$ cat src/rtl/uart_rx_sampler.sv
// Oversampling timing and data recovery for the UART receiver: line synchroniser,
// per-bit edge counter, frame bit counter and a 3-sample mid-bit majority vote.
module uart_rx_sampler #(
    parameter int DATA_WIDTH     = 8,
    parameter int PRESCALE_WIDTH = 6
) (
    input  logic                      clk,
    input  logic                      rst,
    input  logic                      RX_IN,
    input  logic [PRESCALE_WIDTH-1:0] prescale,
    input  logic                      edge_count_enable,
    input  logic                      bit_count_enable,
    output logic [PRESCALE_WIDTH-1:0] edge_count,
    output logic [3:0]                bit_count,
    output logic                      sampled_bit,
    output logic                      sample_valid,
    output logic                      bit_done,
    output logic                      data_transmitted_finished_flag
);

    localparam logic [3:0] BIT_MAX   = 4'(DATA_WIDTH + 1);
    localparam logic [3:0] LAST_DATA = 4'(DATA_WIDTH - 1);

    logic                      rx_meta;
    logic                      rx_s;
    logic [PRESCALE_WIDTH-1:0] p_q;
    logic [PRESCALE_WIDTH-1:0] mid;
    logic [PRESCALE_WIDTH-1:0] last_edge;
    logic [1:0]                samples;
    logic                      vote;

    always_comb begin
        mid       = p_q >> 1;
        last_edge = p_q - PRESCALE_WIDTH'(1);
        bit_done  = edge_count_enable && (edge_count == last_edge);
        data_transmitted_finished_flag = bit_count_enable && (bit_count == LAST_DATA);
        // The third vote is the live synchronised sample taken at mid+1.
        vote = (samples[0] & samples[1]) | (samples[0] & rx_s) | (samples[1] & rx_s);
    end

    always_ff @(posedge clk) begin
        if (rst) begin
            rx_meta      <= 1'b1;
            rx_s         <= 1'b1;
            p_q          <= PRESCALE_WIDTH'(8);
            edge_count   <= '0;
            bit_count    <= '0;
            samples      <= '0;
            sampled_bit  <= 1'b1;
            sample_valid <= 1'b0;
        end else begin
            rx_meta      <= RX_IN;
            rx_s         <= rx_meta;
            sample_valid <= 1'b0;

            // Prescale is frozen for as long as the edge counter runs.
            if (!edge_count_enable) begin
                p_q <= prescale;
            end

            if (!edge_count_enable || bit_done) begin
                edge_count <= '0;
            end else begin
                edge_count <= edge_count + PRESCALE_WIDTH'(1);
            end

            if (!bit_count_enable) begin
                bit_count <= '0;
            end else if (bit_done && (bit_count != BIT_MAX)) begin
                bit_count <= bit_count + 4'd1;
            end

            // Dropping the enable throws away any partial vote for this bit.
            if (!edge_count_enable) begin
                samples <= '0;
            end else begin
                if (edge_count == mid - PRESCALE_WIDTH'(1)) begin
                    samples[0] <= rx_s;
                end
                if (edge_count == mid) begin
                    samples[1] <= rx_s;
                end
                if (edge_count == mid + PRESCALE_WIDTH'(1)) begin
                    sampled_bit  <= vote;
                    sample_valid <= 1'b1;
                end
            end
        end
    end

endmodule

$ cat config.mk
export PLATFORM = asap7
export DESIGN_NAME = uart_rx_sampler
export DESIGN_NICKNAME = d
export VERILOG_FILES = /design/src/rtl/uart_rx_sampler.sv
export SDC_FILE = /design/constraint.sdc
export NUM_CORES = 1
export LEC_CHECK = 0
export BUFFER_PORTS_ARGS = -buffer_cell BUFx2_ASAP7_75t_R
export CORE_MARGIN = 0.5
export CORE_UTILIZATION = 25
export CORNER = BC
export DETAILED_ROUTE_END_ITERATION = 8
export PLACE_DENSITY = 0.46
export SLEW_MARGIN = 10
export SYNTH_ARGS = -nofsm -noshare
export SYNTH_HDL_FRONTEND = slang
export SYNTH_SLANG_ARGS = --single-unit
$ cat constraint.sdc
# times in ps, capacitances in fF
create_clock -name clk -period 262 [get_ports clk]
set_input_delay 26.2 -clock clk [delete_from_list [all_inputs] [get_ports clk]]
set_output_delay 26.2 -clock clk [all_outputs]
set_load 2 [all_outputs]
==> results of run 1 <==
==> final cells by class <==
class / count / area [sq um]
clock buffers: 4 / 0.335
fillers: 392 / 56.0
inverters: 24 / 1.06
multi-input cells: 112 / 12.3
flip-flops and latches: 22 / 6.42
well taps: 66 / 1.92
repair buffers: 31 / 2.35
==> power by group <==
| group | internal, mW | leakage (nW) | switching, mW |
|---|---|---|---|
| clock network | 0.0248 | 0.217 | 0.0413 |
| registers | 0.130 | 3.47 | 0.00530 |
| logic | 0.0352 | 11.8 | 0.0276 |
| total | 0.190 | 15.5 | 0.0742 |
==> flip-flops by register name, summed over array words and instances, names as in the netlist <==
register      cells
bit_count         4
edge_count        6
p_q               6
rx_meta           1
rx_s              1
sample_valid      1
sampled_bit       1
samples           2
==> synthesized netlist by cell type <==
cell	instances	share of area [%]
XNOR2x2	10	7.8
AOI21x1	3	1.7
AO31x2	1	1.1
AND4x1	3	1.5
AND4x2	1	0.56
AND3x1	18	7.6
AO211x2	1	1.1
OR3x2	1	0.49
BUFx2	4	1.4
BUFx6f	3	2.1
INVx1	23	4.9
OA22x2	1	0.71
OAI21x1	1	0.56
NAND3x1	1	0.78
NOR2x1	5	2.1
AOI221x1	1	0.99
OR4x2	1	0.56
NAND2x1	10	4.2
AO21x1	4	1.7
OR4x1	3	1.5
OA211x2	12	6.8
MAJx2	1	0.64
DFFHQNx1	22	31
OR3x1	4	1.7
OR2x2	11	4.7
AND2x2	8	3.4
AND5x1	1	0.56
INVx2	1	0.28
OA21x2	2	0.99
NOR3x1	1	0.78
XOR2x2	4	3.1
AO22x1	1	0.64
AO32x1	2	1.1
BUFx3	2	0.85
==> routing by layer <==
metal | vias to the layer above | part of all wire [%] | global-route usage, %
M3 | 58 | 45 | 9.55
M5 | 0 | 2.8 | 1.69
M4 | 15 | 6.3 | 1.38
M1 | 615 | - | -
M2 | 796 | 45 | 11.9
M6 | 0 | 0 | 0
M7 | - | 0 | 0
==> kinds of logic (layout without fill, tap and decap cells) <==
family | after synthesis | after routing | synth area share [%]
compound gates | 29 | 29 | 17.4
xor+xnor | 14 | 14 | 10.9
fa+ha+maj | 1 | 1 | 0.636
buf+inv | 33 | 59 | 9.53
flops | 22 | 22 | 31.1
simple gates | 68 | 68 | 30.4
==> per-stage QoR <==
step | instance area (sq um) | power [mW] | worst slack (ps) | hold WS [ps] | utilization, %
5_1_grt | 24.3 | 0.272 | 7.97 | 0.343 | 30.3
3_5_place_dp | 23.9 | 0.203 | 29.4 | 30.7 | 29.8
2_1_floorplan | 20.6 | 0.194 | 33.1 | 28.2 | -
6_report | 24.3 | 0.264 | 14.5 | 0.467 | 30.3
4_1_cts | 24.3 | 0.267 | 13.3 | 0.166 | 30.3
3_3_place_gp | 23.9 | 0.203 | 31.5 | 30.6 | 29.8
==> what timing repair did <==
action	CTS	global route
endpoints found under the setup margin	0	0
endpoints found under the hold margin	1	0
hold buffers	1	0
resized for setup	0	0
==> how the worst min path moves through the flow <==
| stage | start | endpoint | cells after the start | slack [ps] |
|---|---|---|---|---|
| after CTS | rst | p_q[3]$_SDFFE_PP1N_ | 2 | 0.2 |
| after global routing | rst | p_q[3]$_SDFFE_PP1N_ | 2 | 0.3 |
| after floorplan | rst | p_q[3]$_SDFFE_PP1N_ | 1 | 28 |
| after detailed placement | rx_meta$_SDFF_PP1_ | rx_s$_SDFF_PP1_ | 1 | 31 |
| after global placement | rx_meta$_SDFF_PP1_ | rx_s$_SDFF_PP1_ | 1 | 31 |
| final | rst | p_q[3]$_SDFFE_PP1N_ | 2 | 0.5 |
==> run_results.csv, run 1 <==
group,metric,value,unit
run_status,status,"finished clean",
route,drtPass1Iterations,4,
placement,io_buffers,24,
clock_tree,cts-root-buf,"BUFx2",
worst_setup_path,cp.depth,5,
global_routing,grt.total_usage,5.03,%
route,dr_wl_m4,25,microns
clock_tree,clock_latency,37,ps
worst_setup_path,cp_max_fo,6,
finish,fin_cells,259,
timing,max_slew_margin,84.0,%
clock_tree,cts_tree,"done",
clock_tree,cts_buffer_depth,2,
power_and_ir_drop,p_per_area,10900,nW/um^2
worst_setup_path,worstSetupPathType,"flop to output pin",
die,core-area,80.4,sq um
worst_setup_path,critPathLaunch,"edge_count[5]$_SDFF_PP0_",
worst_setup_path,setup.worst_path.end,"bit_done",
worst_setup_path,critPathCaptureType,"output pin",
timing,slew_violations,0,
clock_tree,clock_sinks,22,
clock_tree,cts_setup_buffers,0,
finish,layout_commonest_cell,"BUFx2",
power_and_ir_drop,ir_drop,2050,uV
logic_synthesis,synth-seq-cells,22,
worst_setup_path,slowest_delay,55,ps
logic_synthesis,synth.distinct_cells,34,
finish,diodes,0,
worst_setup_path,startpoint_type,"flop",
worst_hold_path,min_path_type,"input pin to flop",
clock_tree,htreeDepth,1,
logic_synthesis,avgSynthCellArea,0.124,sq um
timing,rsz0062_at_grt,"no",
global_routing,grt_pass1_wl,641,microns
die,chipHeight,10.1,microns
die,io_pins,25,
power_and_ir_drop,p_leak,15.5,nW
timing,fmax,4040,MHz
worst_setup_path,crit_slowest_cell,"DFFHQNx1",
finish,area_growth,17.9,%
logic_synthesis,syn_area,20.6,sq um
route,num_vias,1484,
timing,finalSetupViolCount,0,
timing,finClkSkew,3.76,ps
route,drc_errors,0,
route,drtAntennaViolNets,0,
timing,period_needed,247,ps
route,m3_wirelength,179,microns
worst_setup_path,path_cells,"XOR2x2 -> OR4x1 -> OA211x2 -> NOR3x1 -> BUFx2",
die,dieArea,102,sq um
global_routing,grt_pass1_vias,1428,
worst_setup_path,r2r-end,"bit_count[0]$_SDFFE_PP0P_",
global_routing,overflow,0,
clock_tree,clk_pin_slew,30,ps
placement,dpl.cell_count,254,
worst_setup_path,arrival,221,ps
run,maxCapViolCount,0,
logic_synthesis,synthCells,167,
route,wl,396,microns
logic_synthesis,yosys_warnings,1,
logic_synthesis,syn-num-nets,178,
worst_setup_path,critPathRequiredTime,236,ps
timing,period_share,94.5,%
finish,fin_nets,205,
worst_setup_path,critical_path_buf_inv_count,1,
route,initialDrtViolationCount,18,
route,vias_per_cell,5.73,
placement,gp_congestion,0.525,
die,start_util,25.7,%
clock_tree,cts_inserted_buffers,3,
die,rows,33,
logic_synthesis,ys_seq_area_share,31.1,%
worst_setup_path,reg2reg_from,"edge_count[5]$_SDFF_PP0_",
global_routing,grt_start_max_net_pins,13,
worst_setup_path,crit_family,"flip-flops",
timing,tns,0,ps
placement,hpwl,310,microns
finish,layout_common_cells,"BUFx2 (28), INVx1 (23), DFFHQNx1 (22)",
worst_setup_path,reg2reg_slack,31,ps
die,die_x,10.1,microns
route,detail_route.wl_per_cell,1.53,microns
route,wl_m2,179,microns
timing,hold_violations,0,
finish,layout-drive-gt1-share,46.6,%
timing,tightestPinTransition,51.1,ps
worst_setup_path,reg2regPathDepth,6,
(Power assumes the default switching activity.)
==> run 2, diff against run 1 <==
Settings changed: ABC_CLOCK_PERIOD_IN_PS set to 215, PLACE_DENSITY 0.46 to unset.
Clock period 262 ps to 215 ps, I/O delays scaled along.
==> run 2 against run 1 <==
Compared with the run above: the run now ends with negative setup slack unresolved; sequential power up 21%; worst hold slack better by 1.2 ps; register-to-register slack worse by 32 ps; die area unchanged; non-clock buffer count up 17; core utilization up 2.2 points; wire length unchanged; critical endpoint unchanged; clock skew down 0.44 ps; via count up 4.8%; first-iteration DRC count down 5.6%; combinational power up 48%; clock power up 12%.
==> run_results.csv, run 2 (synthesis gave the netlist of run 1 again) <==
group,metric,value,unit
finish,layout_common_cells,"BUFx2 (29), INVx1 (23), DFFHQNx1 (21)",
placement,dpl.cell_count,265,
finish,layout_commonest_cell,"BUFx2",
clock_tree,cts_buffer_depth,2,
die,rows,33,
placement,gp_congestion,0.549,
clock_tree,clk_pin_slew,31,ps
worst_setup_path,reg2regPathDepth,9,
route,vias_per_cell,5.63,
timing,setup_ws,-9.69,ps
finish,largestRegisters,"edge_count x6, p_q x6, bit_count x4",
timing,fmax,4450,MHz
finish,area_growth,26.4,%
placement,place_ws,0.394,ps
timing,hold_violations,0,
route,wl,396,microns
finish,fillers,401,
worst_setup_path,critPathCaptureType,"output pin",
route,drc_errors,0,
timing,period_needed,225,ps
worst_setup_path,startpoint_type,"flop",
route,num_vias,1555,
worst_setup_path,reg2reg_from,"p_q[2]$_SDFFE_PP0N_",
timing,tightestPinTransition,51.5,ps
global_routing,grt_pass1_vias,1428,
clock_tree,cts-root-buf,"BUFx2",
worst_setup_path,crit_slowest_cell,"DFFHQNx1",
finish,layout-drive-gt1-share,51.9,%
worst_setup_path,cp_max_fo,4,
worst_setup_path,arrival,203,ps
worst_hold_path,hold_start,"prescale[2]",
worst_setup_path,critPathRequiredTime,194,ps
run,maxCapViolCount,0,
route,detail_route.wl_per_cell,1.43,microns
die,chipHeight,10.1,microns
finish,fin_cells,276,
worst_hold_path,min_path_cells,2,
placement,hpwl,319,microns
die,io_pins,25,
worst_hold_path,min_path_type,"input pin to flop",
run_status,status,"complete, but fails checks",
timing,hold_ws,1.64,ps
global_routing,grt.total_usage,4.93,%
route,drtPass1Iterations,2,
clock_tree,cts_inserted_buffers,3,
power_and_ir_drop,p_leak,17.5,nW
timing,period_share,105,%
global_routing,grt_pass1_wl,622,microns
route,drtAntennaViolNets,0,
worst_setup_path,path_cells,"AND4x2 -> XNOR2x2 -> OA211x2 -> BUFx6f -> NOR3x2 -> BUFx3",
worst_setup_path,r2r-end,"bit_count[2]$_SDFFE_PP0P_",
timing,finClkSkew,3.32,ps
placement,io_buffers,24,
die,dieArea,102,sq um
timing,max_slew_margin,83.9,%
clock_tree,clock_sinks,22,
clock_tree,htreeDepth,1,
run_status,violations,"negative setup slack",
die,die_x,10.1,microns
die,core-area,80.4,sq um
worst_setup_path,slowest_delay,48,ps
finish,fin_nets,222,
power_and_ir_drop,ir_drop,3490,uV
timing,finalSetupViolCount,2,
power_and_ir_drop,p_per_area,12700,nW/um^2
worst_setup_path,worstSetupPathType,"flop to output pin",
worst_hold_path,holdPathEnd,"p_q[2]$_SDFFE_PP0N_",
clock_tree,cts_tree,"done",
finish,diodes,0,
finish,final_util,32.5,%
route,initialDrtViolationCount,17,
timing,rsz0062_at_grt,"yes",
global_routing,overflow,0,
timing,slew_violations,0,
die,start_util,25.7,%
worst_setup_path,reg2reg_slack,-0.7,ps
global_routing,grt_start_max_net_pins,14,
clock_tree,clock_latency,37,ps
-- run 2: worst max-delay path, delay by kind of cell, from the launching register on --
family / cells / cell delay [ps]
xor+xnor: 1 / 25
buf+inv: 2 / 29
compound gates: 1 / 24
simple gates: 2 / 38
flops: 1 / 48
-- run 2: what timing repair did --
action / CTS / global route
endpoints found under the hold margin: 2 / 0
resized for setup: 3 / 3
hold buffers: 3 / 0
setup endpoints to repair: 1 / 2
setup buffers: 3 / 1
pin swaps: 2 / 4
-- run 2: layout make-up --
type | count | area (sq um) | share of cell area [%]
tap | 66 | 1.92 | 7.37
timing repair buffer | 48 | 3.99 | 15.3
sequential | 22 | 6.43 | 24.6
inverter | 24 | 1.06 | 4.08
clock buffer | 3 | 0.219 | 0.838
clock inverter | 1 | 0.0729 | 0.279
multi-input combinational | 112 | 12.4 | 47.5
-- run 2: routing by layer --
metal | share of wire [%] | track usage (%) | wire, microns | vias to the layer above
M1 | - | - | - | 648
M2 | 45 | 11.6 | 178 | 834
M3 | 48 | 9.74 | 189 | 65
M4 | 6.1 | 1.83 | 24 | 8
M5 | 0.76 | 0.717 | 3 | 0
M6 | 0 | 0 | 0 | 0
M7 | 0 | 0 | 0 | -
-- run 2: worst max-delay path by stage --
| stage | start | to | cells after the start |
|---|---|---|---|
| 6_report | p_q[2]$_SDFFE_PP0N_ | bit_done | 6 |
| 5_1_grt | p_q[2]$_SDFFE_PP0N_ | bit_done | 6 |
| 4_1_cts | p_q[2]$_SDFFE_PP0N_ | bit_done | 6 |
| 3_5_place_dp | p_q[2]$_SDFFE_PP0N_ | bit_count[0]$_SDFFE_PP0P_ | 6 |
| 3_3_place_gp | p_q[5]$_SDFFE_PP0N_ | bit_count[0]$_SDFFE_PP0P_ | 6 |
| 2_1_floorplan | p_q[2]$_SDFFE_PP0N_ | bit_count[0]$_SDFFE_PP0P_ | 7 |
-- run 2: where the power goes --
group / internal, mW / switching [mW] / total, mW
Combinational: 0.0539 / 0.0388 / 0.0927
Clock: 0.0218 / 0.0523 / 0.0741
Sequential: 0.159 / 0.00522 / 0.164
-- run 2: through the flow --
stage	setup TNS [ps]	instance area, sq um	power (mW)
after floorplan	-9.85	20.7	0.237
after global placement	0	24.9	0.254
after detailed placement	0	24.9	0.255
after CTS	-10.2	25.9	0.331
after global routing	-27.0	26.1	0.341
final	-10.4	26.1	0.331
==> run 3, diff against run 2 <==
Settings changed: ABC_AREA set to 1.
==> run 3 against run 2 <==
Compared with the run above: the run still ends with negative setup slack unresolved; cell count grew 12%; synthesized cell count rose by 20%; non-clock buffer count decreased by 7; critical endpoint unchanged.
==> run_results.csv, run 3 <==
group,metric,value,unit
logic_synthesis,synth_top_area_share,26.9,%
logic_synthesis,synthTopCellsByArea,"DFFHQNx1 (27%), NOR2x1 (9.9%), NAND2x1 (7.3%)",
route,drtAntennaViolNets,0,
power_and_ir_drop,p_per_area,12000,nW/um^2
die,die_x,10.8,microns
timing,period_share,104,%
clock_tree,clock_latency,37,ps
finish,layout-drive-gt1-share,41.8,%
logic_synthesis,synth-seq-cells,22,
clock_tree,cts-root-buf,"BUFx2",
route,initialDrtViolationCount,22,
worst_setup_path,critPathRequiredTime,194,ps
worst_setup_path,slowest_delay,50,ps
die,io_pins,25,
logic_synthesis,ys_seq_area_share,26.9,%
finish,fillers,448,
logic_synthesis,synth_most_common_cell,"INVx1",
worst_hold_path,min_path_cells,4,
route,wl,420,microns
route,drc_errors,0,
logic_synthesis,syn-num-nets,211,
timing,fmax,4480,MHz
clock_tree,cts_tree,"done",
logic_synthesis,syn_area,23.8,sq um
finish,diodes,0,
die,start_util,25.2,%
worst_setup_path,arrival,202,ps
clock_tree,cts_buffer_depth,2,
finish,layout_common_cells,"BUFx2 (28), INVx1 (26), NOR2x1 (26)",
run_status,violations,"negative setup slack",
finish,multi_input_area,15.5,sq um
worst_hold_path,min_path_type,"input pin to flop",
timing,slew_violations,0,
logic_synthesis,synth_commonest_cells,"INVx1 (28), NOR2x1 (27), DFFHQNx1 (22)",
route,num_vias,1639,
global_routing,grt_start_max_net_pins,14,
worst_setup_path,crit_family,"flip-flops",
worst_setup_path,startpoint_type,"flop",
clock_tree,clock_sinks,22,
worst_setup_path,critPathCaptureType,"output pin",
finish,area_growth,21.9,%
logic_synthesis,synthCells,200,
route,drtPass1Iterations,2,
worst_setup_path,cp_max_fo,3,
logic_synthesis,synth_ff_type,"DFFHQNx1",
logic_synthesis,synth.distinct_cells,30,
worst_setup_path,crit_slowest_cell,"DFFHQNx1",
die,dieArea,116,sq um
worst_setup_path,critical_path_buf_inv_count,3,
worst_setup_path,reg2regPathDepth,11,
logic_synthesis,yosysTopAreaCell,"DFFHQNx1",
timing,setup_ws,-8.20,ps
timing,period_needed,223,ps
timing,max_slew_margin,84.9,%
placement,gp_congestion,0.543,
die,core-area,94.5,sq um
timing,finClkSkew,3.16,ps
finish,final_util,30.7,%
timing,hold_violations,0,
worst_setup_path,path_cells,"BUFx3 -> NAND3x1 -> AOI21x1 -> INVx1 -> AOI21x1 -> NAND2x2 -> NOR3x2 -> BUFx3",
placement,io_buffers,24,
timing,tns,-8.20,ps
power_and_ir_drop,p_leak,18.3,nW
worst_setup_path,worstSetupPathType,"flop to output pin",
placement,place_ws,13.0,ps
die,chipHeight,10.8,microns
die,rows,36,
finish,register_area,6.46,sq um
timing,rsz0062_at_grt,"yes",
global_routing,grt_pass1_wl,697,microns
placement,hpwl,352,microns
route,detail_route.wl_per_cell,1.36,microns
global_routing,overflow,0,
finish,layout_commonest_cell,"BUFx2",
route,vias_per_cell,5.30,
power_and_ir_drop,ir_drop,2780,uV
finish,fin_nets,249,
timing,hold_ws,6.12,ps
timing,tightestPinTransition,48.3,ps
placement,dpl_cell_area,27.8,sq um
global_routing,grt_pass1_vias,1607,
worst_setup_path,cp.depth,8,
run,maxCapViolCount,0,
run_status,status,"complete, but fails checks",
finish,largestRegisters,"edge_count x6, p_q x6, bit_count x4",
clock_tree,clk_pin_slew,31,ps
clock_tree,cts_inserted_buffers,3,
logic_synthesis,async_flop_share,0,%
logic_synthesis,avgSynthCellArea,0.119,sq um
finish,final_area,29.0,sq um
logic_synthesis,yosys_warnings,1,
global_routing,grt.total_usage,4.81,%
timing,finalSetupViolCount,1,
clock_tree,htreeDepth,1,
==> run 3: changes by cell type after synthesis, sizes merged, moves of 8 or more <==
cell	previous run	this run
NOR2	5	29
AND3	18	3
NAND2	10	21
OA211	12	1
OA21	2	12
AO21	4	13
OAI21	1	10
AOI21	3	11
OR2	11	3
==> run 3: per-stage QoR <==
step | power, mW | instances
after floorplan | 0.258 | 200
after global placement | 0.272 | 297
after detailed placement | 0.273 | 297
after CTS | 0.350 | 308
after global routing | 0.362 | 309
final | 0.349 | 309
==> run 3: worst min-delay path: cells and delay by family <==
| kind | cells | cell delay (ps) |
|---|---|---|
| AOI/OAI and AO/OA | 2 | 11 |
| buffers and inverters | 1 | 13 |
| and+or+nand+nor | 1 | 11 |
==> run 3: metal layers <==
layer  wire length (microns)  global-route usage, %
M5                         5                  0.558
M6                         0                      0
M2                       181                   11.1
M3                       203                   9.70
M7                         0                      0
M4                        30                   1.94
==> run 3: kinds of logic after synthesis <==
kind of cell | after synthesis | synth area share [%]
AOI/OAI and AO/OA | 48 | 21.3
xor gates and xnor gates | 16 | 10.8
adders and majority gates | 1 | 0.551
DFF | 22 | 26.9
and+or+nand+nor | 74 | 31.6
buffers and inverters | 39 | 8.87
==> run 3: what timing repair did <==
item                                    CTS  global route
setup buffers                             5             1
pin swaps                                 6             3
resized for setup                         7             3
hold buffers                              2             0
endpoints found under the hold margin     1             0
endpoints found under the setup margin    1            10
==> run 3: path summary, 6_finish.rpt <==
path         slack (ps)                        end                start
max                  -8                   bit_done  p_q[0]$_SDFFE_PP0N_
min                   6    samples[1]$_SDFFE_PP0P_                  rst
max reg2reg           3  bit_count[3]$_SDFFE_PP0P_  p_q[0]$_SDFFE_PP0N_
min reg2reg          32            rx_s$_SDFF_PP1_   rx_meta$_SDFF_PP1_
==> run 3: power breakdown <==
group | switching, mW | total (mW) | internal [mW]
logic | 0.0569 | 0.109 | 0.0522
clock network | 0.0531 | 0.0750 | 0.0219
registers | 0.00568 | 0.165 | 0.159
total | 0.116 | 0.349 | 0.233
==> run 3: cell type report <==
type | count | share of cell area (%)
clock buffers | 3 | 0.753
clock inverters | 1 | 0.251
inverters | 31 | 4.92
multi-input cells | 139 | 53.3
flip-flops and latches | 22 | 22.2
well taps | 72 | 7.23
repair buffers | 41 | 11.3
